[src/rtl/noc_local_ejector.sv]
// noc_pkg: flit format shared by the local injector and ejector.
//   A flit carries a 2-bit label, a VC id and a flit_Size data word. On
//   HEAD/HEADTAIL flits the data word is a head_Data header (x, y, payload).
package noc_pkg;

  localparam int x_Des_Addr_Size = 4;
  localparam int y_Des_Addr_Size = 4;
  localparam int flit_Size       = 32;
  localparam int vc_Num          = 4;
  localparam int VC_Size         = 2;

  typedef enum logic [1:0] {
    HEAD     = 2'b00,
    BODY     = 2'b01,
    TAIL     = 2'b10,
    HEADTAIL = 2'b11
  } flit_label_t;

  // Destination fields sit in the MSBs of the data word.
  typedef struct packed {
    logic [x_Des_Addr_Size-1:0]                           x_Dest;
    logic [y_Des_Addr_Size-1:0]                           y_Dest;
    logic [flit_Size-x_Des_Addr_Size-y_Des_Addr_Size-1:0] payload;
  } head_Data;

  typedef struct packed {
    flit_label_t          label;
    logic [VC_Size-1:0]   vc_Id;
    logic [flit_Size-1:0] data;
  } flit_Data_withvc;

endpackage

// noc_local_ejector: receive side of the local router port.
//   Checks per-VC packet framing and header destination; good packets go to
//   the core as a sop/eop-tagged stream through one output register, bad
//   flits are dropped with a one-cycle error pulse.
// Ports:
//   clk, rst                 clock, asynchronous active-high reset
//   flit_i/flit_valid_i      incoming flit and its valid
//   flit_ready_o             accept strobe to the router (combinational)
//   out_data_o/out_vc_o      output word and its VC
//   out_sop_o/out_eop_o      packet first/last word markers
//   out_trunc_o              on sop: previous packet on this VC was cut short
//   out_valid_o/out_ready_i  output handshake
//   err_proto_o/err_route_o  framing / misroute error pulses
//   pkt_cnt_o                count of delivered packets (counted on eop accept)
// Latency 1 (accept -> out_valid_o). Full throughput while out_ready_i is high;
// flit_ready_o drops only when the output register is full and stalled.
module noc_local_ejector
  import noc_pkg::*;
#(
  parameter logic [x_Des_Addr_Size-1:0] MY_X   = '0,
  parameter logic [y_Des_Addr_Size-1:0] MY_Y   = '0,
  parameter int                         VC_NUM = vc_Num,
  parameter int                         CNT_W  = 16
) (
  input  logic                 clk,
  input  logic                 rst,
  input  flit_Data_withvc      flit_i,
  input  logic                 flit_valid_i,
  output logic                 flit_ready_o,
  output logic [flit_Size-1:0] out_data_o,
  output logic [VC_Size-1:0]   out_vc_o,
  output logic                 out_sop_o,
  output logic                 out_eop_o,
  output logic                 out_trunc_o,
  output logic                 out_valid_o,
  input  logic                 out_ready_i,
  output logic                 err_proto_o,
  output logic                 err_route_o,
  output logic [CNT_W-1:0]     pkt_cnt_o
);

  typedef enum logic [1:0] {
    ST_IDLE   = 2'b00,
    ST_ACTIVE = 2'b01,
    ST_DROP   = 2'b10
  } vc_state_e;

  // Per-VC framing state
  vc_state_e st_q [VC_NUM];
  vc_state_e st_d [VC_NUM];

  // Output register
  logic                 out_valid_q, out_valid_d;
  logic [flit_Size-1:0] out_data_q,  out_data_d;
  logic [VC_Size-1:0]   out_vc_q,    out_vc_d;
  logic                 out_sop_q,   out_sop_d;
  logic                 out_eop_q,   out_eop_d;
  logic                 out_trunc_q, out_trunc_d;

  logic                 err_proto_q, err_proto_d;
  logic                 err_route_q, err_route_d;
  logic [CNT_W-1:0]     cnt_q,       cnt_d;

  // Decode of the flit currently presented
  logic                 accept;
  logic                 dest_match;
  vc_state_e            cur_st, nxt_st;
  logic                 emit, f_sop, f_eop, f_trunc;
  logic                 f_proto, f_route, f_cnt;

  assign flit_ready_o = !out_valid_q || out_ready_i;
  assign accept       = flit_valid_i && flit_ready_o;

  // Header destination lives in the top bits of the data word (head_Data layout).
  assign dest_match =
      (flit_i.data[flit_Size-1 -: x_Des_Addr_Size] == MY_X) &&
      (flit_i.data[flit_Size-1-x_Des_Addr_Size -: y_Des_Addr_Size] == MY_Y);

  // Per-flit decision against the addressed VC's state
  always_comb begin
    cur_st  = st_q[flit_i.vc_Id];
    nxt_st  = cur_st;
    emit    = 1'b0;
    f_sop   = 1'b0;
    f_eop   = 1'b0;
    f_trunc = 1'b0;
    f_proto = 1'b0;
    f_route = 1'b0;
    f_cnt   = 1'b0;

    case (flit_i.label)
      HEAD, HEADTAIL: begin
        // A head always restarts framing; arriving mid-packet is a
        // framing error, and an open (delivered) packet is marked truncated.
        f_proto = (cur_st != ST_IDLE);
        if (dest_match) begin
          emit    = 1'b1;
          f_sop   = 1'b1;
          f_trunc = (cur_st == ST_ACTIVE);
          if (flit_i.label == HEADTAIL) begin
            f_eop  = 1'b1;
            f_cnt  = 1'b1;
            nxt_st = ST_IDLE;
          end else begin
            nxt_st = ST_ACTIVE;
          end
        end else begin
          f_route = 1'b1;
          nxt_st  = (flit_i.label == HEAD) ? ST_DROP : ST_IDLE;
        end
      end

      BODY: begin
        case (cur_st)
          ST_ACTIVE: emit    = 1'b1;
          ST_DROP:   emit    = 1'b0;
          default:   f_proto = 1'b1;
        endcase
      end

      default: begin // TAIL
        case (cur_st)
          ST_ACTIVE: begin
            emit   = 1'b1;
            f_eop  = 1'b1;
            f_cnt  = 1'b1;
            nxt_st = ST_IDLE;
          end
          ST_DROP:   nxt_st  = ST_IDLE;
          default:   f_proto = 1'b1;
        endcase
      end
    endcase
  end

  // Next-state for the VC table, output register, errors and counter
  always_comb begin
    st_d = st_q;
    if (accept) begin
      st_d[flit_i.vc_Id] = nxt_st;
    end

    // Unload on handshake; a new word may load in the same cycle.
    out_valid_d = out_valid_q && !out_ready_i;
    out_data_d  = out_data_q;
    out_vc_d    = out_vc_q;
    out_sop_d   = out_sop_q;
    out_eop_d   = out_eop_q;
    out_trunc_d = out_trunc_q;
    if (accept && emit) begin
      out_valid_d = 1'b1;
      out_data_d  = flit_i.data;
      out_vc_d    = flit_i.vc_Id;
      out_sop_d   = f_sop;
      out_eop_d   = f_eop;
      out_trunc_d = f_trunc;
    end

    err_proto_d = accept && f_proto;
    err_route_d = accept && f_route;

    cnt_d = cnt_q;
    if (accept && f_cnt) begin
      cnt_d = cnt_q + {{(CNT_W-1){1'b0}}, 1'b1};
    end
  end

  always_ff @(posedge clk or posedge rst) begin
    if (rst) begin
      for (int i = 0; i < VC_NUM; i++) begin
        st_q[i] <= ST_IDLE;
      end
      out_valid_q <= 1'b0;
      out_data_q  <= '0;
      out_vc_q    <= '0;
      out_sop_q   <= 1'b0;
      out_eop_q   <= 1'b0;
      out_trunc_q <= 1'b0;
      err_proto_q <= 1'b0;
      err_route_q <= 1'b0;
      cnt_q       <= '0;
    end else begin
      st_q        <= st_d;
      out_valid_q <= out_valid_d;
      out_data_q  <= out_data_d;
      out_vc_q    <= out_vc_d;
      out_sop_q   <= out_sop_d;
      out_eop_q   <= out_eop_d;
      out_trunc_q <= out_trunc_d;
      err_proto_q <= err_proto_d;
      err_route_q <= err_route_d;
      cnt_q       <= cnt_d;
    end
  end

  assign out_valid_o = out_valid_q;
  assign out_data_o  = out_data_q;
  assign out_vc_o    = out_vc_q;
  assign out_sop_o   = out_sop_q;
  assign out_eop_o   = out_eop_q;
  assign out_trunc_o = out_trunc_q;
  assign err_proto_o = err_proto_q;
  assign err_route_o = err_route_q;
  assign pkt_cnt_o   = cnt_q;

endmodule

[config.mk]
export PLATFORM = asap7
export DESIGN_NAME = noc_local_ejector
export DESIGN_NICKNAME = d
export VERILOG_FILES = /design/src/rtl/noc_local_ejector.sv
export SDC_FILE = /design/constraint.sdc
export NUM_CORES = 1
export LEC_CHECK = 0
export BUFFER_PORTS_ARGS = -buffer_cell BUFx4_ASAP7_75t_R
export CAP_MARGIN = 20
export CORE_MARGIN = 2
export CORE_UTILIZATION = 45
export CORNER = BC
export DETAILED_ROUTE_END_ITERATION = 6
export PLACE_DENSITY = 0.74
export SLEW_MARGIN = 30
export SYNTH_ARGS = -nofsm -noshare
export SYNTH_HDL_FRONTEND = slang
export SYNTH_SLANG_ARGS = --single-unit
[constraint.sdc]
# times in ps, capacitances in fF
create_clock -name clk -period 590 [get_ports clk]
set_input_delay 118 -clock clk [delete_from_list [all_inputs] [get_ports clk]]
set_output_delay 118 -clock clk [all_outputs]
set_load 0.5 [all_outputs]
==> results of run 1 <==
Yosys cell counts (2+ instances only):
library cell	count	area, um^2
OR5x1	4	0.4666
AO21x1	40	3.499
NAND2x1	14	1.225
OR3x1	6	0.5249
DFFASRHQNx1	64	24.26
XNOR2x2	13	2.085
AOI22x1	2	0.2916
OR4x1	4	0.4082
OA211x2	3	0.3499
OR2x2	2	0.1750
BUFx3	5	0.4374
OAI21x1	6	0.6998
BUFx2	9	0.6561
NOR2x1	5	0.4374
OA21x2	42	4.287
AO211x2	2	0.4666
AOI21x1	3	0.3499
OR4x2	3	0.3499
AND3x1	3	0.2624
AND2x2	9	0.7873
AO221x1	2	0.2916
INVx1	61	2.668
OR3x4	3	0.3937
layout by cell type, fill, tap and decap left out, types with 4 or more instances in the layout:
cell type / Yosys / routed
AND2x2: 9 / 9
AO21x1: 40 / 40
BUFx2: 9 / 11
BUFx4: 0 / 96
DFFASRHQNx1: 64 / 64
INVx1: 61 / 60
NAND2x1: 14 / 14
NOR2x1: 5 / 5
OA21x2: 42 / 42
OAI21x1: 6 / 6
OR3x1: 6 / 6
OR4x1: 4 / 4
OR5x1: 4 / 4
TIEHIx1: 1 / 64
XNOR2x2: 13 / 13
worst max-delay path: stages:
cell and delay (ps):
BUFx4 16, OR2x2 21, AND2x2 49, NAND2x1 113
OA21x2 34
final cells by class:
cell class,count,area [um^2]
sequential,64,24.26
tie,64,2.799
inverter,62,2.741
tap,74,2.158
clock inverter,1,0.07290
fill,529,38.36
clock buffer,15,1.618
timing repair buffer,99,10.53
multi-input combinational,173,18.34
power by group through the flow:
| stage | clock [mW] | combinational, mW | sequential, mW |
|---|---|---|---|
| 2_1_floorplan | 0 | 0.177 | 0.264 |
| 3_3_place_gp | 0 | 0.294 | 0.266 |
| 5_1_grt | 0.128 | 0.312 | 0.264 |
| 6_report | 0.122 | 0.296 | 0.261 |
| 3_5_place_dp | 0 | 0.297 | 0.266 |
| 4_1_cts | 0.123 | 0.298 | 0.261 |
metrics by stage:
step	setup WS [ps]	hold slack [ps]
after global routing	245.0	40.62
after CTS	259.3	38.68
final	249.6	38.49
after global placement	213.2	38.37
after detailed placement	211.5	38.63
after floorplan	279.4	37.23
routing by layer:
layer | up-vias | track usage (%) | wire [um]
M1 | 1281 | - | -
M2 | 1897 | 14.71 | 416
M3 | 213 | 10.23 | 443
M4 | 52 | 2.792 | 120
M5 | 0 | 3.105 | 60
M6 | 0 | 0 | 0
M7 | - | 0 | 0
worst max-delay path by stage:
stage	startpoint	to	slack (ps)	cells after the start
3_3_place_gp	out_ready_i	out_data_o[11]	213	5
4_1_cts	out_ready_i	out_data_o[4]	259	5
2_1_floorplan	flit_i[32]	out_data_o[0]	279	9
6_report	out_ready_i	out_data_o[10]	250	5
5_1_grt	out_ready_i	out_data_o[22]	245	5
3_5_place_dp	out_ready_i	out_data_o[1]	211	5
state kept, by name, indices dropped and copies added (netlist names):
signal	count
out_trunc_o	1
out_valid_o	1
out_vc_o	2
out_sop_o	1
out_eop_o	1
pkt_cnt_o	16
err_proto_o	1
st_q	8
err_route_o	1
out_data_o	32
cells by family (layout without fill, tap and decap cells):
group,after synthesis,in the layout
and+or+nand+nor,55,55
AOI/OAI and AO/OA,103,103
DFF,64,64
buffers and inverters,77,177
xor gates and xnor gates,15,15
other,1,64
==> summary.md, run 1 <==
| Metric | Value |
|---|---|
| Status | `completed` |
| Min-delay src | `out_vc_o[1]` |
| Placed standard-cell area | `60.19 um^2` |
| Worst Reg2Reg Path Length in Cells | `4` |
| Core area | `100.9 um^2` |
| Avg Cell Area, Syn | `roughly 0.15 um^2` |
| Share of synthesized cell area in and, or, nand and nor gates | `a little under an eighth` |
| CP arrival | `371 ps` |
| Final Cell Area | `approximately 63 um^2` |
| Final HPWL DP | `766 um` |
| Flops & latches, synth | `64` |
| Hold path depth | `1` |
| Post-route ant nets | `0` |
| CTS root buf | `BUFx2` |
| Total Wirelength | `1041 um` |
| Clock sinks | `64` |
| Ports | `97` |
| Distinct cells, synth | `33` |
| Antenna diode count | `0` |
| Share of layout cells above drive strength 1 | `41.00%` |
| Final Hold Vio Count | `0` |
| Register area share after synthesis | `52.05%` |
| YS warnings | `1` |
| Post-route core utilization | `approximately three fifths` |
| First-pass GRT wire length | `about 1600 um` |
| Tot Pwr | `0.6783 mW` |
| Largest net degree at the start of global routing | `between 60 and 70` |
| Post-CTS setup buffers | `0` |
| RSZ-0062 raised after global routing | `false` |
| Total GRT Usage | `6.194%` |
| Worst ir drop on vdd | `0.004290 V` |
| Total number of vias | `3443` |
| Complex-gate fraction of the synthesized area | `between 20 and 25%` |
| Final Cycle Share | `57.70%` |
| # placed instances | `between 500 and 600` |
| Non-filler cells, final | `552` |
| CP Launch Type | `input pin` |
| Static Leakage | `32.36 nW` |
| Pwr per Cell Area | `10850 nW/um^2` |
| Min Tclk post-route | `340.4 ps` |
| CP max FO | `41` |
| Worst-skew pair later-pin latency | `approximately 46 ps` |
| Max-cap viol count | `0` |
| Max Fclk | `2938 MHz` |
| Nets | `a little over 500` |
| Rows | `37` |
| Die ar. | `201.0 um^2` |
| Clock buffer depth | `2` |
| Vias per inst | `6.237` |
| Max-slew violations | `0` |
| Xor/xnor share of the synthesized area | `5.192%` |
| CTS tree | `built` |
| Sequential share of power | `38.4%` |
| Slew margin rel. | `38.83%` |
| Worst r2r src | `out_valid_o` |
| Clock slew at reported path FFs | `24 ps` |
| Least-Margin Pin Slew | `between 150 and 200 ps` |
| P_sw | `0.1886 mW` |
| Cell Int Power | `0.4896 mW` |
| Cells resized by post-CTS repair | `0` |
| H-tree levels | `3` |
| Die height | `14.18 um` |
| Element type at the critical path end | `flip-flop` |
| GP Congestion | `about 0.55` |
| Setup Skew | `3.881 ps` |
| Vias in the first global route | `about 3000` |
| Die X | `14.18 um` |
| Wire per inst | `~1.9 um` |
| RR Endpoint | `out_data_o[10]` |
| Starting Density | `around 46%` |
| Top_reg_cell synth | `DFFASRHQNx1` |
| Clock power frac | `18.0%` |
| Switching Fraction | `between 20% and 30%` |
| Grt ovf | `0` |
| Hold endpoint | `out_vc_o[1]` |
| Adder-Cell Fraction of Synth Area | `0%` |
| # setup viols final | `0` |
| Combinational Power Share | `between 40% and 50%` |
| Ys async rst share | `100.0%` |
| IO Port Bufs | `96` |
| Post-Syn Instances | `about 320` |
| Initial detailed-routing violation count | `87` |
| Largest family of logic cells by synthesized area | `compound AO/OA/AOI/OAI gates` |
| R2R setup slack | `roughly 290 ps` |
| Total iterations of the first detailed-routing run | `3` |
| Hold-fix buffers, CTS | `0` |
| DRC | `0` |
| WS Path Type | `in2reg` |
| Final setup TNS | `0 ps` |
| CTS Buf Count | `9` |
| Worst hold path type | `reg2reg` |
| Synthesized area | `46.61 um^2` |
| CP required | `620 ps` |
| Area Overhead vs Synth | `34.13%` |
Power figures use the tool's default switching activity.
==> run 2: changes to the inputs <==
Settings changed: PLACE_DENSITY 0.74 to 0.76.
Clock period 590 ps to 295 ps, I/O delays scaled along.
==> summary.md, run 2 (same netlist as run 1, synthesis figures left out) <==
| Metric | Value |
|---|---|
| Setup crit end | `pkt_cnt_o[15]` |
| DRC | `0 (unchanged)` |
| Static Leakage | `32.44 nW (+0.26%)` |
| Fill count | `551 (+4.2%)` |
| Vias per inst | `6.176 (-0.98%)` |
| Area Overhead vs Synth | `33.75%` |
| Most frequent cells in the layout | `BUFx4 (96), DFFASRHQNx1 (64), TIEHIx1 (64)` |
| CTS tree | `built` |
| Largest net degree at the start of global routing | `41 (-37%)` |
| Die X | `14.18 um (unchanged)` |
| CP max FO | `5 (-88%)` |
| Total GRT Usage | `6.246% (+0.052 points)` |
| Nets | `518 (+0.97%)` |
| Post-route ant nets | `0 (unchanged)` |
| Clock buffer depth | `2 (unchanged)` |
| Final Hold Vio Count | `0 (unchanged)` |
| CP required | `326 ps (-294 ps)` |
| R2R setup slack | `39 ps (-252 ps)` |
| M4 routed WL | `129 um (+7.5%)` |
| # setup viols final | `0 (unchanged)` |
| First-pass GRT wire length | `1600 um (+1.0%)` |
| Vias in the first global route | `3160 (+5.8%)` |
| Total Wirelength | `1034 um (-0.67%)` |
| Tot Pwr | `1.325 mW (+95%)` |
| CP arrival | `288 ps (-83 ps)` |
| Min Tclk post-route | `256.1 ps` |
| Post-CTS setup buffers | `0 (unchanged)` |
| Final Cycle Share | `86.82%` |
| Status | `completed` |
| Final HPWL DP | `804.9 um (+5.1%)` |
| Initial detailed-routing violation count | `111 (+28%)` |
| Least-Margin Pin Slew | `93.75 ps (-102.0 ps)` |
| CP Launch Type | `flip-flop` |
| Total iterations of the first detailed-routing run | `2 (-1)` |
| Element type at the critical path end | `flip-flop` |
| CTS root buf | `BUFx2` |
| Hold-fix buffers, CTS | `0 (unchanged)` |
| Worst r2r src | `pkt_cnt_o[2]` |
| Slew margin rel. | `70.70% (+32 points)` |
| Wire per inst | `1.860 um (-1.4%)` |
| Worst hold path type | `in2async` |
| Clock slew at reported path FFs | `23 ps (-2 ps)` |
| RR Endpoint | `pkt_cnt_o[15]` |
| Max Fclk | `3904 MHz` |
| Worst ir drop on vdd | `0.008045 V (+88%)` |
| Max-cap viol count | `0 (unchanged)` |
| GP Congestion | `0.5428 (-0.40%)` |
| WL M3 | `442 um (-0.23%)` |
| Pwr per Cell Area | `21260 nW/um^2 (+96%)` |
| Clock sinks | `64 (unchanged)` |
| Cells resized by post-CTS repair | `0 (unchanged)` |
| Share of layout cells above drive strength 1 | `41.49% (+0.49 points)` |
| Worst Reg2Reg Path Length in Cells | `6 (+2)` |
| Core area | `100.9 um^2 (unchanged)` |
| H-tree levels | `3 (unchanged)` |
| Antenna diode count | `0 (unchanged)` |
| Setup Skew | `3.244 ps (-0.6366 ps)` |
| RSZ-0062 raised after global routing | `false` |
| Final setup TNS | `0 ps (unchanged)` |
| Die ar. | `201.0 um^2 (unchanged)` |
| IO Port Bufs | `96 (unchanged)` |
| Die height | `14.18 um (unchanged)` |
| Crit path from | `pkt_cnt_o[2]` |
| Starting Density | `46.21% (unchanged)` |
| Commonest non-fill, non-tap cell in the layout | `BUFx4` |
| Max-slew violations | `0 (unchanged)` |
| Rows | `37 (unchanged)` |
| Ports | `97 (unchanged)` |
| WS Path Type | `reg2reg` |
| Wl on M2 | `415 um (-0.24%)` |
| Total number of vias | `3434 (-0.26%)` |
| CTS Buf Count | `9 (unchanged)` |
| Worst-skew pair later-pin latency | `45 ps (about the same)` |
| Grt ovf | `0 (unchanged)` |
| Max reg flops | `32 (unchanged)` |
==> run 2: worst min path at each step <==
stage	cells after the start	start	endpoint
2_1_floorplan	1	out_vc_o[0]	out_vc_o[0]
3_3_place_gp	1	out_vc_o[0]	out_vc_o[0]
3_5_place_dp	1	out_vc_o[0]	out_vc_o[0]
4_1_cts	2	flit_i[21]	out_data_o[21]
5_1_grt	2	flit_i[17]	out_data_o[17]
6_report	2	rst	out_data_o[11]
==> run 2: stage by stage <==
stage                     instances  hold slack (ps)  instance area (um^2)  worst slack (ps)  util (%)
final                           556            30.90                 62.34             38.87     61.80
after global routing            556            26.65                 62.34             34.10     61.80
after CTS                       556            29.40                 62.34             38.38     61.80
after detailed placement        541            39.02                 60.97             23.59     60.44
after global placement          541            38.56                 60.97             26.51     60.44
after floorplan                 378            37.23                 49.37             43.41         -
==> run 2: metal layers <==
metal	GRT usage, %	up-vias	share of wire, %
M1	-	1291	-
M2	14.80	1852	40
M3	10.88	242	43
M4	3.071	49	12
M5	2.165	0	4.4
M6	0	0	0
M7	0	-	0
==> run 2: worst max-delay path, stage by stage, from the launching register on <==
cell,delay [ps]
DFFASRHQNx1,52
OR5x1,47
OR5x1,45
OR4x2,38
OR3x1,26
NOR3x1,17
XNOR2x1,18
==> run 2: final cells by class <==
class / instances / area [um^2] / share of cell area (%)
Clock buffer: 13 / 1.210 / 1.941
Clock inverter: 2 / 0.1604 / 0.2572
Inverter: 62 / 2.741 / 4.397
Multi-Input combinational cell: 173 / 18.34 / 29.42
Sequential cell: 64 / 24.26 / 38.91
Tap cell: 74 / 2.158 / 3.461
Tie cell: 64 / 2.799 / 4.490
Timing Repair Buffer: 104 / 10.67 / 17.12
==> run 2: power by group <==
group	leakage [nW]	internal, mW	switching (mW)
registers	7.58	0.470	0.0458
clock network	0.973	0.0907	0.114
logic	23.9	0.388	0.216
total	32.4	0.949	0.376
==> run 3: changes to the inputs <==
Settings changed: CAP_MARGIN 20 to 0, CELL_PAD_IN_SITES_DETAIL_PLACEMENT set to 1, CELL_PAD_IN_SITES_GLOBAL_PLACEMENT set to 1, CORE_UTILIZATION 45 to 38, PLACE_DENSITY 0.76 to 0.8.
==> summary.md, run 3 (same netlist as run 1, synthesis figures left out) <==
| Metric | Value |
|---|---|
| Sequential share of power | `37.1% (-1.8 points)` |
| CP arrival | `290 ps (+3 ps)` |
| Smallest hold slack | `31.58 ps (+0.6816 ps)` |
| Clock slew at reported path FFs | `16 ps (-6 ps)` |
| Cell Int Power | `1.015 mW (+7.0%)` |
| Vias in the first global route | `3429 (+8.5%)` |
| Max Fclk | `3858 MHz (-1.2%)` |
| Worst Reg2Reg Path Length in Cells | `6 (unchanged)` |
| Most frequent cells in the layout | `BUFx4 (105), DFFASRHQNx1 (64), TIEHIx1 (64)` |
| Nets | `520 (+0.39%)` |
| CTS tree | `built` |
| Rows | `40 (+8.1%)` |
| Element type at the critical path end | `flip-flop` |
| Min-delay src | `flit_i[18]` |
| DP Worst Slack | `19.11 ps (-4.474 ps)` |
| Wire per inst | `2.037 um (+9.5%)` |
| Status | `completed` |
| CP required | `326 ps (about the same)` |
| Die height | `15.08 um (+6.3%)` |
| CP Launch Type | `flip-flop` |
| Grt ovf | `0 (unchanged)` |
| Final Hold Vio Count | `0 (unchanged)` |
| Die ar. | `227.3 um^2 (+13%)` |
| Clock buffer depth | `2 (unchanged)` |
| Combinational Power Share | `43.5% (-2.1 points)` |
| Hold-fix buffers, CTS | `0 (unchanged)` |
| # setup viols final | `0 (unchanged)` |
| Final Cycle Share | `87.87% (+1.0 points)` |
| Total number of vias | `3511 (+2.2%)` |
| Pwr per Cell Area | `22180 nW/um^2 (+4.3%)` |
| Worst r2r src | `pkt_cnt_o[2]` |
| Final setup TNS | `0 ps (unchanged)` |
| Fill count | `839 (+52%)` |
| Post-CTS setup buffers | `0 (unchanged)` |
| Worst ir drop on vdd | `0.009788 V (+22%)` |
| Total iterations of the first detailed-routing run | `3 (+1)` |
| Die X | `15.08 um (+6.3%)` |
| Area Overhead vs Synth | `35.25%` |
| Total GRT Usage | `6.223% (-0.023 points)` |
| PnR worst setup slack | `35.79 ps (-3.084 ps)` |
| Slew margin rel. | `49.06% (-22 points)` |
| CTS Buf Count | `9 (unchanged)` |
| CP max stage cell | `DFFASRHQNx1` |
| First-pass GRT wire length | `1826 um (+14%)` |
| Core area | `119.0 um^2 (+18%)` |
| Vias per inst | `6.225 (+0.79%)` |
| WS Path Type | `reg2reg` |
| Static Leakage | `32.91 nW (+1.4%)` |
| DRC | `0 (unchanged)` |
| Cells resized by post-CTS repair | `0 (unchanged)` |
| Tot Pwr | `1.398 mW (+5.5%)` |
| RR Endpoint | `pkt_cnt_o[15]` |
| CP max FO | `5 (unchanged)` |
| Worst hold path type | `in2reg` |
| Initial detailed-routing violation count | `92 (-17%)` |
| Max reg flops | `32 (unchanged)` |
| Ports | `97 (unchanged)` |
| Critical Path Most Common Cell | `OR5x1` |
| Post-route ant nets | `0 (unchanged)` |
| Total Wirelength | `1149 um (+11%)` |
| GP Congestion | `0.5454 (+0.48%)` |
| Commonest non-fill, non-tap cell in the layout | `BUFx4` |
| Clock sinks | `64 (unchanged)` |
| Setup Skew | `2.740 ps (-0.5044 ps)` |
| Clock power frac | `19.4% (+3.9 points)` |
| Largest net degree at the start of global routing | `65 (+59%)` |
| RSZ-0062 raised after global routing | `false` |
| Crit path from | `pkt_cnt_o[2]` |
| Critical path cell sequence | `OR5x1 > OR5x1 > OR4x2 > OR3x1 > NOR3x1 > XNOR2x1` |
| Slowest stage delay, CP | `51 ps (about the same)` |
| Starting Density | `39.18% (-7.0 points)` |
| Min Tclk post-route | `259.2 ps (+3.084 ps)` |
| Max-cap viol count | `0 (unchanged)` |
| H-tree levels | `3 (unchanged)` |
| CTS root buf | `BUFx4` |
| Antenna diode count | `0 (unchanged)` |
| Max-slew violations | `0 (unchanged)` |
| Final HPWL DP | `881.8 um (+9.6%)` |
| P_sw | `0.3827 mW (+1.8%)` |
| Least-Margin Pin Slew | `163.0 ps (+69.25 ps)` |
| R2R setup slack | `36 ps (-3 ps)` |
| Share of layout cells above drive strength 1 | `41.74% (+0.24 points)` |
| Worst-skew pair later-pin latency | `46 ps (about the same)` |
| IO Port Bufs | `96 (unchanged)` |
| Switching Fraction | `27.38% (-1.0 points)` |
| Setup crit end | `pkt_cnt_o[15]` |
[run 3: metrics by stage]
step / area (um^2) / utilization (%) / cells
finish: 63.04 / 52.99 / 564
global route: 63.04 / 52.99 / 564
CTS: 63.04 / 52.99 / 564
detailed placement: 61.15 / 51.40 / 549
global placement: 61.15 / 51.40 / 549
floorplan: 49.37 / - / 378
[run 3: metal layers]
layer,vias up,GRT usage (%),wire [um]
M2,1976,13.99,465
M1,1295,-,-
M3,195,11.15,502
M5,0,2.890,62
M4,45,2.723,118
M6,0,0,0
M7,-,0,0
[run 3: area by class of cell]
cell class	instances	area, um^2	share of cell area, %
Sequential cell	64	24.26	38.48
Multi-Input combinational cell	173	18.34	29.09
Timing Repair Buffer	106	10.67	16.93
Tie cell	64	2.799	4.440
Inverter	62	2.741	4.348
Tap cell	80	2.333	3.700
Clock buffer	14	1.808	2.868
Clock inverter	1	0.08748	0.1388
[run 3: worst min-delay path by stage]
| stage | endpoint | slack (ps) | depth (start not counted) |
|---|---|---|---|
| after global placement | out_vc_o[1] | 39 | 1 |
| after floorplan | out_vc_o[0] | 37 | 1 |
| after CTS | out_data_o[19] | 30 | 2 |
| after global routing | out_data_o[5] | 28 | 2 |
| final | out_data_o[18] | 32 | 2 |
| after detailed placement | out_vc_o[0] | 39 | 1 |
[run 3: power groups by stage]
| stage | clock, mW | sequential (mW) | combinational (mW) |
|---|---|---|---|
| 2_1_floorplan | 0 | 0.528 | 0.353 |
| 3_3_place_gp | 0 | 0.526 | 0.607 |
| 3_5_place_dp | 0 | 0.528 | 0.615 |
| 4_1_cts | 0.276 | 0.520 | 0.618 |
| 5_1_grt | 0.288 | 0.524 | 0.643 |
| 6_report | 0.272 | 0.519 | 0.608 |
[run 3: worst max-delay path, delay by kind of cell, from the launching register on]
kind,cells,cell delay [ps]
and+or+nand+nor,5,174
DFF,1,51
xor gates and xnor gates,1,18
